<file path="src/rtl/term_pkg.sv">
// +------------------------------------------------------------------+
// | term_pkg : key codes, scancodes, FSM state and cursor events     |
// | Revision : 1.0                                                   |
// +------------------------------------------------------------------+
`default_nettype none

package term_pkg;

  localparam logic [7:0] CR    = 8'h0D;
  localparam logic [7:0] BS    = 8'h08;
  localparam logic [7:0] ESC   = 8'h1B;
  localparam logic [7:0] SPACE = 8'h20;
  localparam logic [7:0] TILDE = 8'h7E;

  localparam logic [7:0] LEFT  = 8'h6B;
  localparam logic [7:0] RIGHT = 8'h74;
  localparam logic [7:0] UP    = 8'h75;
  localparam logic [7:0] DOWN  = 8'h72;

  typedef enum logic {
    IDLE  = 1'b0,
    CLEAR = 1'b1
  } state_e;

  typedef enum logic [2:0] {
    EV_NONE  = 3'd0,
    EV_PRINT = 3'd1,
    EV_CR    = 3'd2,
    EV_BS    = 3'd3,
    EV_LEFT  = 3'd4,
    EV_RIGHT = 3'd5,
    EV_UP    = 3'd6,
    EV_DOWN  = 3'd7
  } cur_ev_e;

  // A valid ASCII strobe always shadows a simultaneous scancode.
  function automatic cur_ev_e decode_ev(input logic       a_vld,
                                        input logic [7:0] a,
                                        input logic       s_vld,
                                        input logic [7:0] s);
    cur_ev_e ev;
    ev = EV_NONE;
    if (a_vld) begin
      if (a >= SPACE && a <= TILDE) ev = EV_PRINT;
      else if (a == CR)             ev = EV_CR;
      else if (a == BS)             ev = EV_BS;
    end else if (s_vld) begin
      case (s)
        LEFT:    ev = EV_LEFT;
        RIGHT:   ev = EV_RIGHT;
        UP:      ev = EV_UP;
        DOWN:    ev = EV_DOWN;
        default: ev = EV_NONE;
      endcase
    end
    return ev;
  endfunction

endpackage

`default_nettype wire

</file>
<file path="src/rtl/term_cursor_step.sv">
// +------------------------------------------------------------------+
// | term_cursor_step : next cursor position and write flag per event |
// | Revision : 1.0                                                   |
// +------------------------------------------------------------------+
`default_nettype none

module term_cursor_step
  import term_pkg::*;
#(
  parameter  int COLS  = 80,
  parameter  int ROWS  = 25,
  localparam int COL_W = $clog2(COLS),
  localparam int ROW_W = $clog2(ROWS)
) (
  input  logic [COL_W-1:0] col_i,
  input  logic [ROW_W-1:0] row_i,
  input  cur_ev_e          ev_i,
  output logic [COL_W-1:0] col_o,
  output logic [ROW_W-1:0] row_o,
  output logic             wr_o
);

  logic             w_col_first;
  logic             w_col_last;
  logic             w_row_first;
  logic             w_row_last;
  logic [ROW_W-1:0] w_row_down;

  assign w_col_first = (col_i == '0);
  assign w_col_last  = (col_i == COL_W'(COLS - 1));
  assign w_row_first = (row_i == '0);
  assign w_row_last  = (row_i == ROW_W'(ROWS - 1));
  // ROWS need not be a power of two, so the wrap is explicit.
  assign w_row_down  = w_row_last ? '0 : row_i + ROW_W'(1);

  always_comb begin
    col_o = col_i;
    row_o = row_i;
    wr_o  = 1'b0;
    case (ev_i)
      EV_PRINT: begin
        wr_o = 1'b1;
        if (w_col_last) begin
          col_o = '0;
          row_o = w_row_down;
        end else begin
          col_o = col_i + COL_W'(1);
        end
      end
      EV_CR: begin
        col_o = '0;
        row_o = w_row_down;
      end
      EV_BS: begin
        if (!w_col_first) begin
          col_o = col_i - COL_W'(1);
          wr_o  = 1'b1;
        end else if (!w_row_first) begin
          col_o = COL_W'(COLS - 1);
          row_o = row_i - ROW_W'(1);
          wr_o  = 1'b1;
        end
      end
      EV_LEFT:  if (!w_col_first) col_o = col_i - COL_W'(1);
      EV_RIGHT: if (!w_col_last)  col_o = col_i + COL_W'(1);
      EV_UP:    if (!w_row_first) row_o = row_i - ROW_W'(1);
      EV_DOWN:  if (!w_row_last)  row_o = row_i + ROW_W'(1);
      default: ;
    endcase
  end

endmodule

`default_nettype wire

</file>
<file path="src/rtl/term_input_ctrl.sv">
// +------------------------------------------------------------------+
// | term_input_ctrl : keyboard-to-text-buffer writer with cursor     |
// | Optional screen clear via macro TERM_INPUT_CTRL_CLEAR_EN         |
// | Revision : 1.0                                                   |
// +------------------------------------------------------------------+
`default_nettype none

module term_input_ctrl
  import term_pkg::*;
#(
  parameter  int COLS  = 80,
  parameter  int ROWS  = 25,
  localparam int COL_W = $clog2(COLS),
  localparam int ROW_W = $clog2(ROWS)
) (
  input  logic             clk,
  input  logic             rst,
  input  logic             ascii_vld,
  input  logic [7:0]       ascii,
  input  logic             scan_vld,
  input  logic [7:0]       scan,
  input  logic             clear_req,
  output logic             wr_en,
  output logic [COL_W-1:0] wr_col,
  output logic [ROW_W-1:0] wr_row,
  output logic [7:0]       wr_char,
  output logic [COL_W-1:0] cur_col,
  output logic [ROW_W-1:0] cur_row,
  output logic             busy
);

  logic             wr_en_q,   wr_en_d;
  logic [COL_W-1:0] wr_col_q,  wr_col_d;
  logic [ROW_W-1:0] wr_row_q,  wr_row_d;
  logic [7:0]       wr_char_q, wr_char_d;
  logic [COL_W-1:0] cur_col_q, cur_col_d;
  logic [ROW_W-1:0] cur_row_q, cur_row_d;

  cur_ev_e          w_ev;
  logic [COL_W-1:0] w_step_col;
  logic [ROW_W-1:0] w_step_row;
  logic             w_step_wr;
  logic             w_take_ev;

  assign w_ev = decode_ev(ascii_vld, ascii, scan_vld, scan);

  term_cursor_step #(
    .COLS (COLS),
    .ROWS (ROWS)
  ) u_step (
    .col_i (cur_col_q),
    .row_i (cur_row_q),
    .ev_i  (w_ev),
    .col_o (w_step_col),
    .row_o (w_step_row),
    .wr_o  (w_step_wr)
  );

`ifdef TERM_INPUT_CTRL_CLEAR_EN
  state_e           state_q,  state_d;
  logic             busy_q,   busy_d;
  logic [COL_W-1:0] sw_col_q, sw_col_d;
  logic [ROW_W-1:0] sw_row_q, sw_row_d;
  logic             w_clr_req;
  logic             w_accept;
  logic             w_sw_last;

  assign w_clr_req = clear_req | (ascii_vld & (ascii == ESC));
  // busy stays high through the final sweep write, so idle alone is not enough.
  assign w_accept  = (state_q == IDLE) & ~busy_q;
  assign w_take_ev = w_accept & ~w_clr_req;
  assign w_sw_last = (sw_col_q == COL_W'(COLS - 1)) & (sw_row_q == ROW_W'(ROWS - 1));
  assign busy      = busy_q;

  always_ff @(posedge clk or posedge rst) begin
    if (rst) begin
      state_q  <= IDLE;
      busy_q   <= 1'b0;
      sw_col_q <= '0;
      sw_row_q <= '0;
    end else begin
      state_q  <= state_d;
      busy_q   <= busy_d;
      sw_col_q <= sw_col_d;
      sw_row_q <= sw_row_d;
    end
  end
`else
  logic unused_clear_req;

  assign unused_clear_req = clear_req;
  assign w_take_ev        = 1'b1;
  assign busy             = 1'b0;
`endif

  always_comb begin
    wr_en_d   = 1'b0;
    wr_col_d  = wr_col_q;
    wr_row_d  = wr_row_q;
    wr_char_d = wr_char_q;
    cur_col_d = cur_col_q;
    cur_row_d = cur_row_q;

    if (w_take_ev) begin
      cur_col_d = w_step_col;
      cur_row_d = w_step_row;
      if (w_step_wr) begin
        // Printables land at the old cell; backspace blanks the new one.
        wr_en_d   = 1'b1;
        wr_col_d  = (w_ev == EV_PRINT) ? cur_col_q : w_step_col;
        wr_row_d  = (w_ev == EV_PRINT) ? cur_row_q : w_step_row;
        wr_char_d = (w_ev == EV_PRINT) ? ascii     : SPACE;
      end
    end

`ifdef TERM_INPUT_CTRL_CLEAR_EN
    state_d  = state_q;
    busy_d   = 1'b0;
    sw_col_d = sw_col_q;
    sw_row_d = sw_row_q;
    case (state_q)
      IDLE: begin
        if (w_accept && w_clr_req) begin
          state_d   = CLEAR;
          busy_d    = 1'b1;
          wr_en_d   = 1'b1;
          wr_col_d  = '0;
          wr_row_d  = '0;
          wr_char_d = SPACE;
          sw_col_d  = COL_W'(1);
          sw_row_d  = '0;
        end
      end
      CLEAR: begin
        busy_d    = 1'b1;
        wr_en_d   = 1'b1;
        wr_col_d  = sw_col_q;
        wr_row_d  = sw_row_q;
        wr_char_d = SPACE;
        if (sw_col_q == COL_W'(COLS - 1)) begin
          sw_col_d = '0;
          sw_row_d = sw_row_q + ROW_W'(1);
        end else begin
          sw_col_d = sw_col_q + COL_W'(1);
        end
        if (w_sw_last) begin
          state_d   = IDLE;
          cur_col_d = '0;
          cur_row_d = '0;
        end
      end
    endcase
`endif
  end

  always_ff @(posedge clk or posedge rst) begin
    if (rst) begin
      wr_en_q   <= 1'b0;
      wr_col_q  <= '0;
      wr_row_q  <= '0;
      wr_char_q <= '0;
      cur_col_q <= '0;
      cur_row_q <= '0;
    end else begin
      wr_en_q   <= wr_en_d;
      wr_col_q  <= wr_col_d;
      wr_row_q  <= wr_row_d;
      wr_char_q <= wr_char_d;
      cur_col_q <= cur_col_d;
      cur_row_q <= cur_row_d;
    end
  end

  assign wr_en   = wr_en_q;
  assign wr_col  = wr_col_q;
  assign wr_row  = wr_row_q;
  assign wr_char = wr_char_q;
  assign cur_col = cur_col_q;
  assign cur_row = cur_row_q;

endmodule

`default_nettype wire

</file>
<file path="config.mk">
export PLATFORM = ihp-sg13g2
export DESIGN_NAME = term_input_ctrl
export DESIGN_NICKNAME = d
export VERILOG_FILES = /design/src/rtl/term_pkg.sv /design/src/rtl/term_cursor_step.sv /design/src/rtl/term_input_ctrl.sv
export SDC_FILE = /design/constraint.sdc
export NUM_CORES = 1
export LEC_CHECK = 0
export ABC_AREA = 1
export BUFFER_PORTS_ARGS = -buffer_cell sg13g2_buf_2
export CORE_ASPECT_RATIO = 1.4
export CORE_MARGIN = 24
export CORE_UTILIZATION = 56
export CTS_CLUSTER_DIAMETER = 200
export DETAILED_ROUTE_END_ITERATION = 8
export GPL_TIMING_DRIVEN = 0
export PLACE_DENSITY = 0.82
export SLEW_MARGIN = 15
export SYNTH_ARGS = -nofsm -noshare
export SYNTH_HDL_FRONTEND = slang
export SYNTH_HIERARCHICAL = 1
export SYNTH_SLANG_ARGS = --single-unit
export TNS_END_PERCENT = 10
</file>
<file path="constraint.sdc">
create_clock -name clk -period 3.1 [get_ports clk]
set_input_delay 0.62 -clock clk [delete_from_list [all_inputs] [get_ports clk]]
set_output_delay 0.62 -clock clk [all_outputs]
set_load 0.005 [all_outputs]
</file>
Yosys cells after proc, flatten, opt, wreduce, memory -nomap -nowiden
Cells that the tools add are included.
Storage, ports and cells
  logic and storage cells: 55
  input port bits: 21
  output and inout port bits: 34
  flip-flop bits (word level): 33
Cells by class
  magnitude comparators: 2
  muxes and demuxes: 25
  eq/ne operators: 15
  add/sub/neg operators: 4
  reductions and logical operators: 3
Operators by type and width (number)
  7-bit two-way mux: 6
  7-bit one-hot mux with 5 select lines: 1
  8-bit by 7-bit == test with 1-bit output, second input constant: 4
  5-bit two-way mux: 6
  5-bit one-hot mux with 5 select lines: 1
  8-bit by 4-bit == test with 1-bit output, second input constant: 2
  3-bit == test, second input constant: 4
  3-bit one-hot mux with 4 select lines: 1
  8-bit by 6-bit >= comparator with 1-bit output, second input constant: 1
  8-bit by 7-bit <= comparator with 1-bit output, second input constant: 1
  8-bit two-way mux: 1
  7-bit by 1-bit adder with 7-bit output, second input constant: 1
  7-bit == test, second input constant: 1
  7-bit zero test: 1
  7-bit by 1-bit subtractor with 7-bit output, second input constant: 1
  3-bit by 2-bit == test with 1-bit output, second input constant: 2
  2-bit two-way mux: 3
  3-bit two-way mux: 2
  5-bit by 1-bit adder with 5-bit output, second input constant: 1
  5-bit == test, second input constant: 1
  5-bit zero test: 1
  5-bit by 1-bit subtractor with 5-bit output, second input constant: 1
  3-bit by 1-bit == test with 1-bit output, second input constant: 1
  1-bit two-way mux: 3
  2 further kinds: 2

Logic depth before layout (Yosys ltp)
Gate-level depths: netlist of run 1.
  depth in word-level cells: 8
  depth in mapped cells: 19
  gate-level depth less buffers: 19

By module
The synthesis of run 1 kept the hierarchy.
Modules (own cells, without submodules)
  term_input_ctrl: sequential area each 1567.6 um^2, cells each 196, instances 1, area an instance 2821.4 um^2
  term_cursor_step: sequential area each 0.0 um^2, cells each 143, instances 1, area an instance 1208.3 um^2

Worst setup path before layout of run 1
OpenSTA, ideal clock, no wires.
  path type: input -> register
  start: input ascii[7]
  end: register wr_char_q[5] (netlist: wr_char[5])
  setup slack: 778 ps
  path buffers: 3
  arrival time: 2192 ps
  required time: 2970 ps
  cell stages on the path: 18
  library setup time: 130 ps
  path through: inv_2 nand2_2 nor2_2 nand2_2 buf_8 nor2b_1 nand2_1 nand3_1 inv_1 nand3_1 a21oi_2 inv_1 nand3_1 buf_1 inv_1 buf_1 nor2_1 a22oi_1
Between the ends
  word-level cells in the longest chain between the ends: 7
  elaborated cells between the ends (all ways): 13
  those cells by class: order compare: 2; eq/ne: 4; mux: 6; reduce/logical: 1
RTL lines
  start, declared: RTL line term_input_ctrl.sv:19  | input logic [7:0] ascii,
  branches (longest 3 deep; another with 8-bit by 6-bit >= comparator with 1-bit output)
  2-bit two-way mux *: RTL line term_pkg.sv:44  | if (a >= SPACE && a <= TILDE) ev = EV_PRINT;
  3-bit two-way mux *: RTL line term_pkg.sv:43  | if (a_vld) begin
  net w_ev[0]: RTL line term_input_ctrl.sv:39  | cur_ev_e w_ev;
  3-bit by 2-bit == test with 1-bit output / 3-bit by 1-bit == test with 1-bit output (equally long branches): RTL line term_cursor_step.sv:40  | case (ev_i)
  1-bit one-hot mux with 2 select lines *: RTL line term_cursor_step.sv:40
  net w_step_wr: RTL line term_input_ctrl.sv:42  | logic w_step_wr;
  end signal, assigned: RTL line term_input_ctrl.sv:168  | wr_char_q <= wr_char_d;
  end, declared: RTL line term_input_ctrl.sv:35  | logic [7:0] wr_char_q, wr_char_d;
Mark *: on every way through the listed nets, which the timed path passes.
A chain may end at the register's enable or synchronous reset.

Worst setup path after layout of run 1
  start: input ascii[7]
  end: register wr_col_q[4] (netlist: wr_col[4])
Between the ends
  elaborated cells between the ends (all ways): 17
  those cells by class: order compare: 2; eq/ne: 7; mux: 7; reduce/logical: 1
RTL lines
  branches (longest 3 deep; another with 8-bit by 6-bit >= comparator with 1-bit output)
  2-bit two-way mux *: RTL line term_pkg.sv:44
  3-bit two-way mux *: RTL line term_pkg.sv:43
  net w_ev[0]: RTL line term_input_ctrl.sv:39
  3-bit by 2-bit == test with 1-bit output / 3-bit by 1-bit == test with 1-bit output (equally long branches): RTL line term_cursor_step.sv:40
  1-bit one-hot mux with 2 select lines *: RTL line term_cursor_step.sv:40
  net w_step_wr: RTL line term_input_ctrl.sv:42
  end signal, assigned: RTL line term_input_ctrl.sv:166  | wr_col_q <= wr_col_d;
  end, declared: RTL line term_input_ctrl.sv:33  | logic [COL_W-1:0] wr_col_q, wr_col_d;
Marks and branches as above.

==> results.json, run 1 <==
{
  "grt_pass1_vias": 2267,
  "clock_latency_ns": 0.21,
  "cts_hold_buf": 0,
  "routed_via_density": 5.76,
  "taps": 0,
  "postRouteAntennaNets": 0,
  "multi_input_comb_area_um2": 2050,
  "fin_area_um2": 4740,
  "cap_violations": 0,
  "clockBufferDepth": 2,
  "synthMuxAreaShare_pct": 0,
  "synth_most_common_cell": "nand2_1",
  "route.vias.total": 2385,
  "slew_headroom_pct": 88.8,
  "synth.top_cell.area_share_pct": 38.9,
  "fp.coreArea_um2": 6760,
  "dpl-instance-area_um2": 4600,
  "drt-total-wl_um": 8770,
  "drt_drc_violations_left": 0,
  "clock_sinks": 32,
  "swShare_pct": 25.2,
  "grt_pass1_wl_um": 14000,
  "worst-setup-path-type": "in -> reg",
  "p_seq_share_pct": 58.8,
  "switchingPower_uw": 304,
  "ir_drop_uv": 2800,
  "fin_nets": 437,
  "root_buffer": "buf_4",
  "die_w_um": 120,
  "grt_overflow": 0,
  "status": "finished, final reports clean",
  "gr-usage-all-layers_pct": 7.07,
  "io_pins": 55,
  "power.density_nw_per_um2": 254,
  "antenna_cells": 0,
  "start_util_pct": 59.6,
  "synthSimpleGateAreaFrac_pct": 40.9,
  "ys_seq_area_share_pct": 38.9,
  "fin_crit_ns": 2.81,
  "dpl.cell_count": 405,
  "grt_max_degree": 9,
  "leakage_nw": 145,
  "fill_cells": 368,
  "io_buffers": 51,
  "wl_per_cell_um": 21.2,
  "dp_hpwl_um": 7340,
  "cp-end-kind": "flop",
  "synth_commonest_cells": "92 x nand2_1, 55 x inv_1, 44 x nand3_1, 32 x dfrbpq_1, 22 x nor2_1",
  "numCtsBuffers": 9,
  "finalCritPeriodShare_pct": 90.5,
  "worstPathArrival_ns": 2.90,
  "drive_above_1_share_pct": 21.5,
  "finalHoldViolCount": 0,
  "path_clk_slew_ns": 0.04,
  "cts_tree": "built",
  "synth-compound-area-share_pct": 8.01,
  "p_int_uw": 902,
  "rsz0062_at_grt": "no",
  "seq_area_um2": 1570,
  "crit_fanout": 8,
  "yosysWarnings": 4,
  "worstPathRequired_ns": 3.20,
  "finalSetupViolations": 0,
  "die-area_um2": 17800,
  "cts_resized": 0,
  "min_path_type": "reg -> reg",
  "drv_fanout": 0,
  "p_comb_share_pct": 25.2,
  "p_total_mw": 1.21,
  "instances_no_fill": 414,
  "max_slew.worst_pin.slew_ns": 0.281,
  "route.metal3.wl_um": 3410,
  "crit_path_start_kind": "primary input",
  "fmax_mhz": 356,
  "synthXorXnorAreaFrac_pct": 1.80,
  "postCtsSetupBuffers": 0,
  "antenna_found_initial": 0,
  "clockPowerShare_pct": 16.0,
  "synth.cell_area_um2": 4030,
  "area_growth_pct": 17.6,
  "ys_seq_elements": 32,
  "htreeDepth": 3,
  "rows": 25,
  "metal2_length_um": 4720,
  "synth.avg_cell_area_um2": 11.9,
  "drt_pass1_iterations": 5,
  "synth_cell_type_count": 27,
  "synth_comb_area_leader": "simple AND/OR/NAND/NOR gates",
  "syn_inst": 339,
  "gp_congestion": 0.529,
  "drt_iter0_markers": 245,
  "drv_slew": 0,
  "yosys.area.top_type": "dfrbpq_1",
  "synthTopCellsByArea": "dfrbpq_1 39%, nand2_1 17%, nand3_1 9.9%, inv_1 7.4%, nor2_1 4.0%",
  "hold_slack_ns": 0.290,
  "skew_ns": 0.00329,
  "wl_metal4_um": 634,
  "die_h_um": 148,
  "synthFlopType": "dfrbpq_1"
}
[final timing paths]
| path | start | endpoint | slack, ns | cells past startpoint |
|---|---|---|---|---|
| max reg2reg | cur_col[0] | wr_col[4] | 1.22 | 13 |
| min in group asynchronous | rst | wr_row[3] | 0.75 | 3 |
| min | wr_char[2] | wr_char[2] | 0.29 | 2 |
| max in group asynchronous | rst | cur_col[2] | 1.81 | 5 |
| max | ascii[7] | wr_col[4] | 0.29 | 22 |
| min reg2reg | wr_char[2] | wr_char[2] | 0.29 | 2 |
[placed cells by master (no fill, tap or decap), types with 11 or more instances in the layout]
cell and n:
a21oi_1 12, buf_1 18, buf_2 55, dfrbpq_1 32, inv_1 55, nand2_1 91
nand2_2 11, nand3_1 44, nor2_1 22, o21ai_1 17
[kinds of logic after synthesis]
family          count (synthesis)
buf+inv                        68
flops                          32
xor+xnor                        5
simple gates                  199
other cells                     1
compound gates                 34
[layer usage]
layer / track usage, % / share of wire [%] / vias to the layer above
Metal1: - / - / 1238
Metal2: 19.9 / 54 / 1022
Metal3: 9.47 / 39 / 125
Metal4: 0.133 / 7.2 / 0
Metal5: 0 / 0 / -
[worst max-delay path: stages]
cell,delay [ns]
buf_2,0.06
inv_2,0.04
nand2_2,0.05
nor2_2,0.11
nand2_2,0.09
buf_2,0.13
buf_8,0.09
buf_1,0.14
nor2b_1,0.12
nand2_2,0.08
nand3_1,0.15
inv_1,0.08
nand3_1,0.17
a21oi_2,0.14
inv_1,0.08
nand3_1,0.06
buf_1,0.10
buf_2,0.13
buf_1,0.13
buf_2,0.15
nand3_1,0.13
nand2_1,0.05
[final cells by class]
type / instances / area share (%)
Inverter: 59 / 6.93
Tie cell: 2 / 0.306
Multi-Input combinational cell: 238 / 43.2
Sequential cell: 32 / 33.1
Buffer: 9 / 1.76
Timing Repair Buffer: 65 / 12.0
Clock buffer: 9 / 2.76
[power by group through the flow]
stage          registers (mW)  clock network [mW]  logic [mW]
2_1_floorplan           0.709                   0       0.183
4_1_cts                 0.709               0.199       0.305
3_5_place_dp            0.714                   0       0.304
5_1_grt                 0.719               0.216       0.344
6_report                0.709               0.193       0.304
3_3_place_gp            0.714                   0       0.287
[stage by stage]
stage	setup WS [ns]	utilization [%]	setup TNS, ns
after floorplan	0.778	-	0
after global placement	0.274	66.6	0
after detailed placement	-0.156	68.1	-1.35
after CTS	0.0663	70.0	0
after global routing	0.0285	70.1	0
final	0.294	70.1	0
[state kept, by name (all words and copies together), names as in the netlist]
name     cells
cur_row      5
wr_col       7
cur_col      7
wr_char      7
wr_en        1
wr_row       5
(Power assumes the default switching activity.)
==> run 2: changes to the inputs <==
--- a/config.mk
+++ b/config.mk
@@ -13,7 +13,7 @@
 export CTS_CLUSTER_DIAMETER = 200
 export DETAILED_ROUTE_END_ITERATION = 8
 export GPL_TIMING_DRIVEN = 0
-export PLACE_DENSITY = 0.82
+export PLACE_DENSITY_LB_ADDON = 0.15
 export SLEW_MARGIN = 15
 export SYNTH_ARGS = -nofsm -noshare
 export SYNTH_HDL_FRONTEND = slang
==> run 2 against run 1 <==
Die area stayed put; sequential share of layout area hardly changed; via count is 3.6% lower; register-to-register slack hardly changed; cell count is 0.24% higher; power is 0.12% lower; clock power is 2% higher; utilization is 0.080 points higher; first-iteration DRC count is 20% lower; critical endpoint is now wr_col[5]; highest routed layer unchanged.
==> results.json, run 2 (same netlist as run 1, synthesis figures left out) <==
{
  "status": "finished, final reports clean",
  "cap_violations": 0,
  "grt_overflow": 0,
  "die_w_um": 120,
  "fill_cells": 376,
  "gr-usage-all-layers_pct": 6.95,
  "crit_chain": "buf_2, inv_2, nand2_2, nor2_2, nand2_2, buf_2, buf_8, buf_1, nor2b_1, nand2_2, nand3_1, inv_1, nand3_1, a21oi_2, inv_1, nand3_1, buf_1, buf_1, buf_1, buf_2, nand3_1, nand2_1",
  "slew_headroom_pct": 89.2,
  "gp_congestion": 0.527,
  "drt_pass1_iterations": 4,
  "ir_drop_uv": 1600,
  "cts_tree": "built",
  "finalCritPeriodShare_pct": 90.8,
  "fin_area_um2": 4750,
  "layout_common_cells": "91 x nand2_1, 55 x inv_1, 54 x buf_2, 44 x nand3_1, 32 x dfrbpq_1",
  "r2r_start": "cur_col[0]",
  "numCtsBuffers": 9,
  "leakage_nw": 144,
  "cp_slowest_stage_delay_ns": 0.16,
  "htreeDepth": 3,
  "switchingPower_uw": 303,
  "area_growth_pct": 17.8,
  "min_path_type": "reg -> reg",
  "multi_input_comb_area_um2": 2050,
  "holdCritStartpoint": "wr_row[3]",
  "swShare_pct": 25.2,
  "grt_pass1_vias": 2317,
  "clock_sinks": 32,
  "drt_iter0_markers": 196,
  "dpl.cell_count": 405,
  "drive_above_1_share_pct": 21.2,
  "seq_area_um2": 1570,
  "finalSetupViolations": 0,
  "crit_path_start_kind": "primary input",
  "power.density_nw_per_um2": 254,
  "cp-end-kind": "flop",
  "grt_max_degree": 9,
  "drt_drc_violations_left": 0,
  "grt_pass1_wl_um": 13900,
  "max_slew.worst_pin.slew_ns": 0.270,
  "dpl-instance-area_um2": 4600,
  "drt-total-wl_um": 8460,
  "taps": 0,
  "final_common_cell": "nand2_1",
  "fmax_mhz": 355,
  "route.vias.total": 2298,
  "finalHoldViolCount": 0,
  "critPathLaunch": "ascii[7]",
  "p_int_uw": 901,
  "skew_ns": 0.00384,
  "crit_fanout": 8,
  "fp.coreArea_um2": 6760,
  "clockPowerShare_pct": 16.3,
  "start_util_pct": 59.6,
  "fin_crit_ns": 2.81,
  "p_seq_share_pct": 58.8,
  "antenna_found_initial": 0,
  "clock_latency_ns": 0.22,
  "critPathSlowestCell": "buf_1",
  "worstPathRequired_ns": 3.20,
  "clockBufferDepth": 2,
  "die_h_um": 148,
  "p_comb_share_pct": 24.8,
  "root_buffer": "buf_4",
  "io_buffers": 51,
  "path_clk_slew_ns": 0.04,
  "wl_per_cell_um": 20.4,
  "path_delay_family": "buffers and inverters",
  "rows": 25,
  "antenna_cells": 0,
  "worst-setup-path-type": "in -> reg",
  "dp_hpwl_um": 7070,
  "postRouteAntennaNets": 0,
  "instances_no_fill": 415,
  "io_pins": 55,
  "rsz0062_at_grt": "no",
  "cp_num_buf_inv": 11,
  "place_ws_ns": -0.158,
  "routed_via_density": 5.54,
  "drv_slew": 0,
  "setup_ws_ns": 0.287,
  "worstPathArrival_ns": 2.92,
  "die-area_um2": 17800,
  "drv_fanout": 0,
  "fin_nets": 438
}
-- run 2: cell count changes in the layout (fill, tap and decap cells not counted), sizes merged --
cell  before  now
buf       83   84
-- run 2: timing repair --
| item | in CTS | in global routing |
|---|---|---|
| resized for setup | 0 | 3 |
| hold buffers | 0 | 0 |
| endpoints found under the setup margin | 0 | 16 |
| setup buffers | 0 | 1 |
-- run 2: routing by layer --
layer   GRT usage [%]  wire, um  vias to the layer above  part of all wire (%)
Metal5              0         0                        -                     0
Metal4          0.133       298                        0                   3.5
Metal2           18.3      4540                      996                    54
Metal3           10.3      3620                       59                    43
Metal1              -         -                     1243                     -
-- run 2: power groups by stage --
stage	clock network, mW	logic, mW	registers (mW)
global placement	0	0.285	0.715
detailed placement	0	0.300	0.714
finish	0.197	0.299	0.709
global route	0.217	0.340	0.717
CTS	0.200	0.302	0.708
floorplan	0	0.183	0.709
-- run 2: metrics by stage --
step / utilization [%] / hold WS [ns] / total power [mW] / setup TNS, ns
final: 70.2 / 0.291 / 1.20 / 0
after global routing: 70.2 / 0.303 / 1.27 / 0
after CTS: 70.0 / 0.292 / 1.21 / 0
after detailed placement: 68.1 / 0.281 / 1.01 / -1.39
after global placement: 66.6 / 0.277 / 1.00 / 0
after floorplan: - / 0.275 / 0.892 / 0
-- run 2: layout make-up --
type                    instances  area share, %
multi-input cells             238           43.1
flip-flops and latches         32           33.0
repair buffers                 66           12.1
inverters                      59           6.92
clock buffers                   9           2.75
plain buffers                   9           1.76
tie cells                       2          0.306
-- run 2: tightest hold or removal path, cell delays in order (launching register included) --
cell	delay, ns
dfrbpq_1	0.18
nand2_1	0.04
nand2_1	0.04
-- run 2: worst paths after layout --
path                              end  slack (ns)  depth (start not counted)
setup / recovery            wr_col[5]        0.29                         22
hold / removal              wr_row[3]        0.29                          2
setup reg to reg            wr_col[5]        1.23                         13
hold reg to reg             wr_row[3]        0.29                          2
max in group asynchronous  cur_col[2]        1.97                          4
min in group asynchronous   wr_row[2]        0.76                          3
